===== src/rtl/hazard_unit.sv =====
// Pipeline hazard controller: load-use stall, branch flush, BUSYWAIT freeze and
// multi-cycle MDU sequencing. Define HAZARD_PERF_CNT_EN to add the STALL_CYCLES counter.
module hazard_unit #(
   parameter int unsigned MDU_CYCLES = 4
) (
   input  logic       CLK,
   input  logic       RESET,
   input  logic       BUSYWAIT,
   input  logic [4:0] IF_ID_RS1,
   input  logic [4:0] IF_ID_RS2,
   input  logic       IF_ID_USES_RS1,
   input  logic       IF_ID_USES_RS2,
   input  logic [4:0] ID_EX_RD,
   input  logic       ID_EX_MEMREAD,
   input  logic       ID_EX_MDU,
   input  logic       BRANCH_TAKEN,
   output logic       PC_WRITE,
   output logic       IF_ID_WRITE,
   output logic       IF_ID_FLUSH,
   output logic       ID_EX_WRITE,
   output logic       ID_EX_FLUSH,
   output logic       EX_MEM_WRITE,
   output logic       EX_MEM_FLUSH
`ifdef HAZARD_PERF_CNT_EN
   ,
   output logic [31:0] STALL_CYCLES
`endif
);

   typedef enum logic {
      RUN,
      MDU_BUSY
   } state_t;

   // The trigger cycle itself counts as the first EX cycle, and the release
   // cycle as the last, so the countdown starts two below the total.
   localparam logic [4:0] CNT_LOAD = 5'(MDU_CYCLES - 2);

   state_t     state;
   state_t     state_nxt;
   logic [4:0] cnt;
   logic [4:0] cnt_nxt;

   logic rs1_hit;
   logic rs2_hit;
   logic load_use;
   logic mdu_stall;

   always_comb begin
      rs1_hit   = IF_ID_USES_RS1 && (IF_ID_RS1 == ID_EX_RD);
      rs2_hit   = IF_ID_USES_RS2 && (IF_ID_RS2 == ID_EX_RD);
      load_use  = ID_EX_MEMREAD && (ID_EX_RD != '0) && (rs1_hit || rs2_hit);
      mdu_stall = ((state == RUN) && ID_EX_MDU) ||
                  ((state == MDU_BUSY) && (cnt != '0));
   end

   always_ff @(posedge CLK or negedge RESET) begin
      if (!RESET) begin
         state <= RUN;
         cnt   <= '0;
      end else begin
         state <= state_nxt;
         cnt   <= cnt_nxt;
      end
   end

   always_comb begin
      state_nxt    = state;
      cnt_nxt      = cnt;
      PC_WRITE     = 1'b1;
      IF_ID_WRITE  = 1'b1;
      IF_ID_FLUSH  = 1'b0;
      ID_EX_WRITE  = 1'b1;
      ID_EX_FLUSH  = 1'b0;
      EX_MEM_WRITE = 1'b1;
      EX_MEM_FLUSH = 1'b0;

      if (!RESET) begin
         PC_WRITE     = 1'b0;
         IF_ID_WRITE  = 1'b0;
         ID_EX_WRITE  = 1'b0;
         EX_MEM_WRITE = 1'b0;
         state_nxt    = RUN;
         cnt_nxt      = '0;
      end else if (BUSYWAIT) begin
         PC_WRITE     = 1'b0;
         IF_ID_WRITE  = 1'b0;
         ID_EX_WRITE  = 1'b0;
         EX_MEM_WRITE = 1'b0;
      end else if (mdu_stall) begin
         PC_WRITE     = 1'b0;
         IF_ID_WRITE  = 1'b0;
         ID_EX_WRITE  = 1'b0;
         EX_MEM_FLUSH = 1'b1;
         if (state == RUN) begin
            state_nxt = MDU_BUSY;
            cnt_nxt   = CNT_LOAD;
         end else begin
            cnt_nxt = cnt - 5'd1;
         end
      end else begin
         // Release cycle falls through here too; ID_EX_MDU is ignored because
         // the trigger term is gated by RUN.
         if (state == MDU_BUSY) begin
            state_nxt = RUN;
         end
         if (BRANCH_TAKEN) begin
            IF_ID_FLUSH = 1'b1;
            ID_EX_FLUSH = 1'b1;
         end else if (load_use) begin
            PC_WRITE    = 1'b0;
            IF_ID_WRITE = 1'b0;
            ID_EX_FLUSH = 1'b1;
         end
      end
   end

`ifdef HAZARD_PERF_CNT_EN
   always_ff @(posedge CLK or negedge RESET) begin
      if (!RESET) begin
         STALL_CYCLES <= '0;
      end else if (!PC_WRITE) begin
         STALL_CYCLES <= STALL_CYCLES + 32'd1;
      end
   end
`endif

endmodule


===== config.mk =====
export PLATFORM = asap7
export DESIGN_NAME = hazard_unit
export DESIGN_NICKNAME = d
export VERILOG_FILES = /design/src/rtl/hazard_unit.sv
export SDC_FILE = /design/constraint.sdc
export NUM_CORES = 1
export LEC_CHECK = 0
export BUFFER_PORTS_ARGS = -buffer_cell BUFx2_ASAP7_75t_R
export CELL_PAD_IN_SITES_DETAIL_PLACEMENT = 1
export CELL_PAD_IN_SITES_GLOBAL_PLACEMENT = 1
export CORE_ASPECT_RATIO = 0.7
export CORE_MARGIN = 1
export CORE_UTILIZATION = 30
export CORNER = BC
export CTS_CLUSTER_SIZE = 16
export DETAILED_ROUTE_END_ITERATION = 10
export PLACE_DENSITY_LB_ADDON = 0.1
export SLEW_MARGIN = 20
export SYNTH_ARGS = -nofsm -noshare
export SYNTH_HDL_FRONTEND = slang
export SYNTH_SLANG_ARGS = --single-unit

===== constraint.sdc =====
# times in ps, capacitances in fF
create_clock -name CLK -period 495 [get_ports CLK]
set_input_delay 49.5 -clock CLK [delete_from_list [all_inputs] [get_ports CLK]]
set_output_delay 49.5 -clock CLK [all_outputs]
set_load 2 [all_outputs]

# Yosys cells after proc, flatten, opt, wreduce, memory -nomap -nowiden
# Index checks and enable logic that the tools add are counted.
[totals]
output_inout_bits = 7
ff_bits = 6
inputBits = 23
[op_classes]
n_reduce_logical = 11
n_bitwise = 1
add_sub_neg = 1
eq_ne = 4
n_mux = 28
[op_table]
columns = ["op", "count"]
rows = [
  ["1-bit two-way mux", 24],
  ["5-bit two-way mux", 4],
  ["5-bit equality test", 2],
  ["5-bit nonzero test", 2],
  ["1-bit logical AND", 6],
  ["5-bit by 1-bit subtractor with 5-bit output, second input constant", 1],
  ["1-bit logical OR", 2],
  ["2-bit by 1-bit != test with 1-bit output, second input constant", 1],
  ["2-bit != test, second input constant", 1],
  ["2-bit AND reduction", 1],
  ["1-bit NOT", 1],
]

# Longest topological paths before layout
# Gate-level depths: netlist of run 1.
[depth]
word_depth = 9
mapped_depth = 5

# Worst setup path before layout of run 1
# Ideal clock, no wire load.
[synth_path]
kind = "register to output"
start = "reg cnt[0]"
end = "out ID_EX_FLUSH"
t_arrival_ps = 152.0
path_stages_with_launch = 6
slack_ps = 293.5
required_time_ps = 445.5
cell_sequence = "DFFASRHQNx1 > AND4x1 > AND3x4 > OA211x2 > BUFx6f > AO21x2"
[synth_between]
elab_chain_len = 6
[synth_lines]
columns = ["item", "line_no", "source"]
rows = [
  ["start: declaration", "41", "logic [4:0] cnt;"],
  ["start signal: assignment", "63", "cnt <= cnt_nxt;"],
  ["5-bit nonzero test", "54", "((state == MDU_BUSY) && (cnt != '0));"],
  ["1-bit logical AND", "54", ""],
  ["1-bit logical OR", "53", "mdu_stall = ((state == RUN) && ID_EX_MDU) ||"],
  ["1-bit two-way mux", "90", "end else if (mdu_stall) begin"],
  ["1-bit two-way mux", "85", "end else if (BUSYWAIT) begin"],
  ["1-bit two-way mux", "78", "if (!RESET) begin"],
  ["end: declaration", "21", "output logic ID_EX_FLUSH,"],
]
# No other way between the ends.

# Final worst setup path of run 1
# Same ends and word-level chain as after synthesis.

==> results of run 1 <==
## synthesized netlist by cell type (all sizes together) (2+ instances only)
cell / number / area (um^2)
DFFASRHQN: 6 / 2.27
OA21: 2 / 0.204
AND4: 4 / 0.423
INV: 8 / 0.365
BUF: 2 / 0.219
AOI221: 2 / 0.408
AO21: 2 / 0.190
OR3: 2 / 0.175
AOI21: 2 / 0.233
XNOR2: 10 / 1.60
AND3: 3 / 0.379
OA211: 3 / 0.350
AND2: 5 / 0.437
NOR2: 3 / 0.379
## registers in the layout, summed over array words and instances, names as in the netlist
register  flops
cnt           5
state         1
## cell usage in the layout, fill, tap and decap left out, types with 3 or more instances in the layout
cell and instances:
AND2x2 5, AND4x1 3, BUFx2 32, DFFASRHQNx1 6
INVx1 7, OA211x2 3, TIEHIx1 6, XNOR2x2 10
## per-layer routing
| metal | up-vias | track usage |
|---|---|---|
| M1 | 294 | - |
| M2 | 364 | 0.106 |
| M3 | 41 | 0.0727 |
| M4 | 24 | 0.0311 |
| M5 | 0 | 0.0452 |
| M6 | 0 | 0 |
| M7 | - | 0 |
## power by group through the flow
stage	sequential [mW]	combinational (mW)	clock, mW
floorplan	0.0178	0.0203	0
global placement	0.0183	0.0280	0
detailed placement	0.0182	0.0281	0
CTS	0.0180	0.0282	0.0150
global route	0.0181	0.0294	0.0158
finish	0.0179	0.0280	0.0145
## cells by family after synthesis
| family | Yosys count |
|---|---|
| xor+xnor | 10 |
| flops | 6 |
| buf+inv | 10 |
| simple gates | 20 |
| compound gates | 17 |
| other cells | 1 |
## final timing paths
| check | start | endpoint | slack, ps | cells after the start |
|---|---|---|---|---|
| max | cnt[0]$_DFFE_PN0P_ | ID_EX_FLUSH | 256 | 5 |
| min | RESET | cnt[2]$_DFFE_PN0P_ | 24 | 1 |
| max reg2reg | cnt[0]$_DFFE_PN0P_ | cnt[2]$_DFFE_PN0P_ | 329 | 4 |
| min reg2reg | cnt[4]$_DFFE_PN0P_ | cnt[4]$_DFFE_PN0P_ | 42 | 1 |
| max in group asynchronous | RESET | cnt[1]$_DFFE_PN0P_ | 461 | 1 |
| min in group CLK | BUSYWAIT | state$_DFFE_PN0P_ | 41 | 2 |
## layout make-up
type                            count  area (um^2)
Timing Repair Buffer               29         2.11
Fill cell                         203         15.7
Clock buffer                        3        0.219
Tap cell                           32        0.933
Multi-Input combinational cell     47         5.92
Tie cell                            6        0.262
Inverter                            8        0.365
Sequential cell                     6         2.27
## critical path, stage by stage, from the launching register on
cell and delay, ps:
DFFASRHQNx1 55, AND4x1 31, AND3x4 27, OA211x2 21
AO21x2 15, BUFx2 14
==> out/qor.yml, run 1 <==
placement:
  pre_cts_ws_ps: 275
  place.gp.congestion: 0.479
  placed_cell_area_um2: 11.9
  post-dp-hpwl_um: 173
  io_buffers: 29
  dp.cells: 128
clock_network:
  cts_root_buf: "BUFx2"
  numCtsBuffers: 3
  ctsResizeCount: 0
  cts.clk_slew.worst_paths_ps: 10
  cts.sinks: 6
  postCtsSetupBuffers: 0
  cts_tree: "built"
  h-tree-depth: 1
  clkLatencyLatePin_ps: 27
  cts_hold_buf: 0
  ctsLongestPathBuffers: 2
synth:
  ys_ff_latch: 6
  synth-xor-area-share: 0.182
  syn_area_per_cell_um2: 0.138
  synth_compound_area_frac: 0.251
  ys.warnings.count: 1
  synth_adder_area_share: 0
  synth_area_um2: 8.82
  ys.flop_type: "DFFASRHQNx1"
  ys_async_sr_fraction: 1.00
  synth_cells: 64
  synth-simple-area-share: 0.238
  synth_comb_area_leader: "compound AO/OA/AOI/OAI gates"
  seq_area_frac_synth: 0.258
  ys_types: 30
sta:
  setup_viol: 0
  tns_ps: 0
  period_share: 0.484
  fin_crit_ps: 239
  relSlewSlack: 0.872
  rsz0062_at_grt: "false"
  report.final.slew_viol_count: 0
  max_clock_freq_ghz: 4.18
  worstMarginPinSlew_ps: 41.0
  setup_slack_ps: 256
  hold_ws_ps: 23.9
  fin_skew_ps: 1.51
  hold_violations: 0
global_route:
  grt_first_pass_wirelength_um: 329
  grt_pass1_vias: 770
  track_usage: 0.0504
  grt.overflow.total: 0
  grt_max_degree: 14
routing:
  viasPerCell: 5.52
  wl_m4_um: 19
  drc: 0
  highest_layer: "M5"
  wire_per_inst_um: 1.50
  drtPass1Iterations: 2
  m2Wirelength_um: 79
  ant_nets: 0
  drt-total-wl_um: 196
  wl_m3_um: 72
  vias: 723
  first_iter_violations: 9
job:
  drv_cap: 0
floorplan:
  dieHeight_um: 6.54
  core_area_um2: 27.8
  rows: 16
  die_x_um: 8.48
  ios: 30
  die_area_um2: 55.4
  start_util: 0.318
pwr:
  p_int_uw: 38.5
  p_seq_frac: 0.297
  sw_frac_of_total: 0.362
  finalPower_uw: 60.4
  share_comb_of_total_power: 0.463
  power_density_nw_per_um2: 5000
  clkPwrFrac: 0.240
  leakagePower_nw: 6.63
  switchingPower_uw: 21.9
  peakVddDrop_mv: 0.779
cells_and_area:
  layout.nets: 124
  drive_above_1_share: 0.606
  finalNonFillerCells: 131
  area_delta_synth_final_pct: 37.0
  final_area_um2: 12.1
  final_util: 0.435
  num_antenna_cells: 0
critical_path:
  cp_max_fo: 7
  worstPathRequired_ps: 446
  startpoint_type: "register"
  end_kind: "output pin"
  arrival_ps: 190
  critical_path_class: "reg -> out"
hold_path:
  hold_class: "in -> async"
run_status:
  status: "complete, no violations"
Note: power is estimated with default switching activity, not from simulation.
==> run 2, diff against run 1 <==
==> constraint.sdc (replaced) <==
# times in ps, capacitances in fF
create_clock -name CLK -period 210 [get_ports CLK]
set_input_delay 21 -clock CLK [delete_from_list [all_inputs] [get_ports CLK]]
set_output_delay 21 -clock CLK [all_outputs]
set_load 2 [all_outputs]
==> out/qor.yml, run 2 (same netlist as run 1, synthesis figures left out) <==
run_status:
  status: "complete, no violations"
routing:
  wire_per_inst_um: 1.55  # +3.5%
  drtPass1Iterations: 3  # +1
  ant_nets: 0  # unchanged
  first_iter_violations: 19  # +10
  vias: 774  # +7.1%
  drt-total-wl_um: 209  # +6.6%
  viasPerCell: 5.73  # +3.9%
  drc: 0  # unchanged
floorplan:
  ios: 30  # unchanged
  dieHeight_um: 6.54  # unchanged
  die_x_um: 8.48  # unchanged
  rows: 16  # unchanged
  die_area_um2: 55.4  # unchanged
  start_util: 0.318  # unchanged
  core_area_um2: 27.8  # unchanged
pwr:
  power_density_nw_per_um2: 11900  # +140%
  switchingPower_uw: 54.1  # +150%
  finalPower_uw: 148  # +140%
  p_int_uw: 93.8  # +140%
  sw_frac_of_total: 0.366  # +0.00350
  peakVddDrop_mv: 1.89  # +140%
  share_comb_of_total_power: 0.483  # +0.020
  leakagePower_nw: 7.02  # +5.8%
  p_seq_frac: 0.278  # -0.019
  clkPwrFrac: 0.238  # -0.002
cells_and_area:
  final_common_cell: "BUFx2"
  top_regs: "cnt x5, state x1"
  drive_above_1_share: 0.631  # +0.0250
  area_delta_synth_final_pct: 41.0
  fillers: 197  # -3.0%
  final_area_um2: 12.4  # +2.9%
  regMostFlops: "cnt"
  num_antenna_cells: 0  # unchanged
  final_util: 0.448  # +0.0126
  largest_reg_flops: 5  # unchanged
  layout_common_cells: "BUFx2, XNOR2x2, INVx1, DFFASRHQNx1, TIEHIx1"
  layout.nets: 128  # +3.2%
critical_path:
  end_kind: "output pin"
  cpPeakStageDelay_ps: 48  # -6 ps
  reg2reg_depth: 4  # unchanged
  slowest_stage: "DFFASRHQNx1"
  rrSetupSlack_ps: 50  # -279 ps
  cp_num_buf_inv: 1  # unchanged
  path_cells: "AND4x1 > AND3x4 > OA211x2 > AO21x2 > BUFx2"
  r2r_start: "cnt[1]$_DFFE_PN0P_"
  worstPathRequired_ps: 189  # -257 ps
  arrival_ps: 182  # -8 ps
  cp_max_fo: 7  # unchanged
  rr_endpoint: "cnt[2]$_DFFE_PN0P_"
  crit_cells: 5  # unchanged
  critical-path-top-delay-family: "simple AND/OR/NAND/NOR gates"
  startpoint_type: "register"
  critical_path_class: "reg -> out"
sta:
  max_clock_freq_ghz: 4.93
  hold_violations: 0  # unchanged
  rsz0062_at_grt: "false"
  period_share: 0.967
  report.final.slew_viol_count: 0  # unchanged
  fin_crit_ps: 203
  tns_ps: 0  # unchanged
  worstMarginPinSlew_ps: 40.8  # -0.243 ps
  setup_viol: 0  # unchanged
  relSlewSlack: 0.873  # about the same
  fin_skew_ps: 1.51  # -0.000430 ps
placement:
  post-dp-hpwl_um: 182  # +5.4%
  place.gp.congestion: 0.482  # +0.65%
  placed_cell_area_um2: 12.0  # +0.74%
  io_buffers: 29  # unchanged
clock_network:
  h-tree-depth: 1  # unchanged
  cts_root_buf: "BUFx2"
  cts_tree: "built"
  cts.clk_slew.worst_paths_ps: 10  # about the same
  clkLatencyLatePin_ps: 27  # about the same
  numCtsBuffers: 3  # unchanged
  cts.sinks: 6  # unchanged
  ctsLongestPathBuffers: 2  # unchanged
global_route:
  grt_max_degree: 14  # unchanged
  busiest_layer: "M2"
  grt_use_m2: 0.119  # +0.0127
  grt_pass1_vias: 817  # +6.1%
  grt.overflow.total: 0  # unchanged
  grt_first_pass_wirelength_um: 350  # +6.4%
  use_m4: 0.0334  # +0.00233
  track_usage: 0.0520  # +0.00164
  m3_usage: 0.0781  # +0.00536
job:
  drv_cap: 0  # unchanged
hold_path:
  hold_class: "in -> async"
==> run 2: cell type report <==
class                      instances  area [um^2]  share of cell area
multi-input combinational         47         5.92               0.476
tie                                6        0.262              0.0211
timing repair buffer              33         2.45               0.197
inverter                           8        0.379              0.0305
clock buffer                       3        0.219              0.0176
sequential                         6         2.27               0.183
tap                               32        0.933              0.0750
==> run 2: timing repair <==
action                                 CTS  global route
setup buffers                            0             2
gates resized for setup                  0             1
setup endpoints to repair                0             1
endpoints found under the hold margin    6             0
hold buffers                             1             0
==> run 2: power by group through the flow <==
stage | clock network (mW) | logic (mW) | registers [mW]
floorplan | 0 | 0.0478 | 0.0420
global placement | 0 | 0.0687 | 0.0418
detailed placement | 0 | 0.0691 | 0.0418
CTS | 0.0364 | 0.0696 | 0.0412
global route | 0.0380 | 0.0749 | 0.0417
finish | 0.0352 | 0.0715 | 0.0411
==> run 2: metrics by stage <==
step,hold WS [ps],std cells,setup WS [ps]
5_1_grt,6.47,135,0.793
6_report,5.67,135,6.97
4_1_cts,5.99,133,1.14
2_1_floorplan,4.10,69,37.0
3_3_place_gp,25.4,129,35.4
3_5_place_dp,25.3,129,32.3
==> run 2: worst max-delay path by stage <==
| stage | startpoint | slack, ps | end |
|---|---|---|---|
| finish | cnt[1]$_DFFE_PN0P_ | 7 | ID_EX_FLUSH |
| CTS | state$_DFFE_PN0P_ | 1 | ID_EX_FLUSH |
| detailed placement | state$_DFFE_PN0P_ | 32 | ID_EX_FLUSH |
| global placement | state$_DFFE_PN0P_ | 35 | ID_EX_FLUSH |
| global route | cnt[3]$_DFFE_PN0P_ | 0.8 | ID_EX_FLUSH |
| floorplan | cnt[0]$_DFFE_PN0P_ | 37 | ID_EX_FLUSH |
==> run 2: routing by layer <==
metal / share of wire / wire (um)
M7: 0 / 0
M6: 0 / 0
M5: 0.096 / 20
M4: 0.091 / 19
M3: 0.38 / 80
M2: 0.43 / 89
==> run 3, diff against run 2 <==
--- a/config.mk
+++ b/config.mk
@@ -14,8 +14,8 @@
 export CORNER = BC
 export CTS_CLUSTER_SIZE = 16
 export DETAILED_ROUTE_END_ITERATION = 10
+export GPL_TIMING_DRIVEN = 0
 export PLACE_DENSITY_LB_ADDON = 0.1
-export SLEW_MARGIN = 20
 export SYNTH_ARGS = -nofsm -noshare
 export SYNTH_HDL_FRONTEND = slang
 export SYNTH_SLANG_ARGS = --single-unit
==> constraint.sdc (replaced) <==
# times in ps, capacitances in fF
create_clock -name CLK -period 250 [get_ports CLK]
set_input_delay 25 -clock CLK [delete_from_list [all_inputs] [get_ports CLK]]
set_output_delay 25 -clock CLK [all_outputs]
set_load 2 [all_outputs]
==> out/qor.yml, run 3 (same netlist as run 1, synthesis figures left out) <==
routing:
  wl_m4_um: 18  # -5.3%
  drtPass1Iterations: 2  # -1
  wl_m3_um: 75  # -6.3%
  m2Wirelength_um: 80  # -10%
  wire_per_inst_um: 1.45  # -6.5%
  first_iter_violations: 22  # +3
  drc: 0  # unchanged
  vias: 741  # -4.3%
  highest_layer: "M5"
  drt-total-wl_um: 194  # -7.2%
  viasPerCell: 5.53  # -3.5%
  ant_nets: 0  # unchanged
critical_path:
  r2r_start: "cnt[0]$_DFFE_PN0P_"
  cp_num_buf_inv: 3  # +2
  crit_path_start: "state$_DFFE_PN0P_"
  critical_path_class: "reg -> out"
  arrival_ps: 199  # +17 ps
  startpoint_type: "register"
  reg2reg_depth: 4  # unchanged
  cp_max_fo: 7  # unchanged
  rr_endpoint: "cnt[2]$_DFFE_PN0P_"
  path_cells: "INVx1 > AND3x4 > OA211x2 > BUFx6f > AO21x2 > BUFx2"
  critical-path-top-delay-family: "flip-flops"
  slowest_stage: "DFFASRHQNx1"
  worstPathRequired_ps: 225  # +36 ps
  cpPeakStageDelay_ps: 54  # +5 ps
  end_kind: "output pin"
  rrSetupSlack_ps: 84  # +35 ps
global_route:
  grt_max_degree: 14  # unchanged
  grt_pass1_vias: 774  # -5.3%
  track_usage: 0.0490  # -0.00298
  grt.overflow.total: 0  # unchanged
  grt_first_pass_wirelength_um: 332  # -5.1%
sta:
  rsz0062_at_grt: "false"
  max_clock_freq_ghz: 4.47
  report.final.slew_viol_count: 0  # unchanged
  tns_ps: 0  # unchanged
  setup_slack_ps: 26.0  # +19.1 ps
  worstMarginPinSlew_ps: 40.4  # -0.335 ps
  fin_crit_ps: 224
  period_share: 0.896
  fin_skew_ps: 1.42  # -0.0917 ps
  hold_violations: 0  # unchanged
  setup_viol: 0  # unchanged
  relSlewSlack: 0.874  # +0.00105
placement:
  place.gp.congestion: 0.477  # -1.2%
  pre_cts_ws_ps: 55.6  # +23.4 ps
  post-dp-hpwl_um: 170  # -6.6%
  io_buffers: 29  # unchanged
clock_network:
  clkLatencyLatePin_ps: 27  # about the same
  cts_tree: "built"
  cts_hold_buf: 0  # -1
  h-tree-depth: 1  # unchanged
  postCtsSetupBuffers: 0  # unchanged
  cts.sinks: 6  # unchanged
  cts_root_buf: "BUFx2"
  numCtsBuffers: 3  # unchanged
  ctsResizeCount: 0  # unchanged
  cts.clk_slew.worst_paths_ps: 9  # about the same
  ctsLongestPathBuffers: 2  # unchanged
cells_and_area:
  final_common_cell: "BUFx2"
  regMostFlops: "cnt"
  layout.nets: 127  # -0.78%
  num_antenna_cells: 0  # unchanged
  layout_common_cells: "BUFx2, XNOR2x2, INVx1"
  largest_reg_flops: 5  # unchanged
  drive_above_1_share: 0.618  # -0.0134
  top_regs: "cnt x5, state x1"
  area_delta_synth_final_pct: 40.3
run_status:
  status: "complete, no violations"
floorplan:
  rows: 16  # unchanged
  dieHeight_um: 6.54  # unchanged
  die_x_um: 8.48  # unchanged
  ios: 30  # unchanged
  core_area_um2: 27.8  # unchanged
  start_util: 0.318  # unchanged
  die_area_um2: 55.4  # unchanged
pwr:
  leakagePower_nw: 6.92  # -1.5%
  power_density_nw_per_um2: 9740  # -18%
  peakVddDrop_mv: 1.72  # -9.2%
job:
  drv_cap: 0  # unchanged
hold_path:
  hold_class: "in -> async"
run 3: final cells by class:
class                      count  area [um^2]
multi-input combinational     47         5.92
inverter                       8        0.365
sequential                     6         2.27
tie                            6        0.262
buffer                         2        0.219
clock buffer                   3        0.219
fill                         207         15.4
timing repair buffer          30         2.19
tap                           32        0.933
run 3: layer usage:
| metal | global-route usage | up-vias |
|---|---|---|
| M4 | 0.0319 | 25 |
| M6 | 0 | 0 |
| M3 | 0.0787 | 42 |
| M2 | 0.104 | 374 |
| M1 | - | 300 |
| M5 | 0.0307 | 0 |
| M7 | 0 | - |
run 3: worst max path at each step:
stage                        to  cells after the start
finish              ID_EX_FLUSH                      6
global route        ID_EX_FLUSH                      6
CTS                 ID_EX_FLUSH                      6
detailed placement  ID_EX_FLUSH                      6
global placement    ID_EX_FLUSH                      6
floorplan           ID_EX_FLUSH                      5
run 3: stage by stage:
| stage | util | total power, mW | hold WS (ps) | instance area (um^2) | std cells |
|---|---|---|---|---|---|
| 2_1_floorplan | - | 0.0754 | 8.10 | 9.04 | 69 |
| 3_3_place_gp | 0.435 | 0.0926 | 29.5 | 12.1 | 130 |
| 3_5_place_dp | 0.435 | 0.0926 | 29.7 | 12.1 | 130 |
| 4_1_cts | 0.443 | 0.122 | 0.0770 | 12.3 | 133 |
| 5_1_grt | 0.446 | 0.127 | 10.8 | 12.4 | 134 |
| 6_report | 0.446 | 0.121 | 10.9 | 12.4 | 134 |
run 3: report_power, final:
part | total, mW | switching (mW) | internal [mW]
Clock | 0.0286 | 0.0127 | 0.0159
Sequential | 0.0355 | 0.00564 | 0.0299
Combinational | 0.0565 | 0.0250 | 0.0315
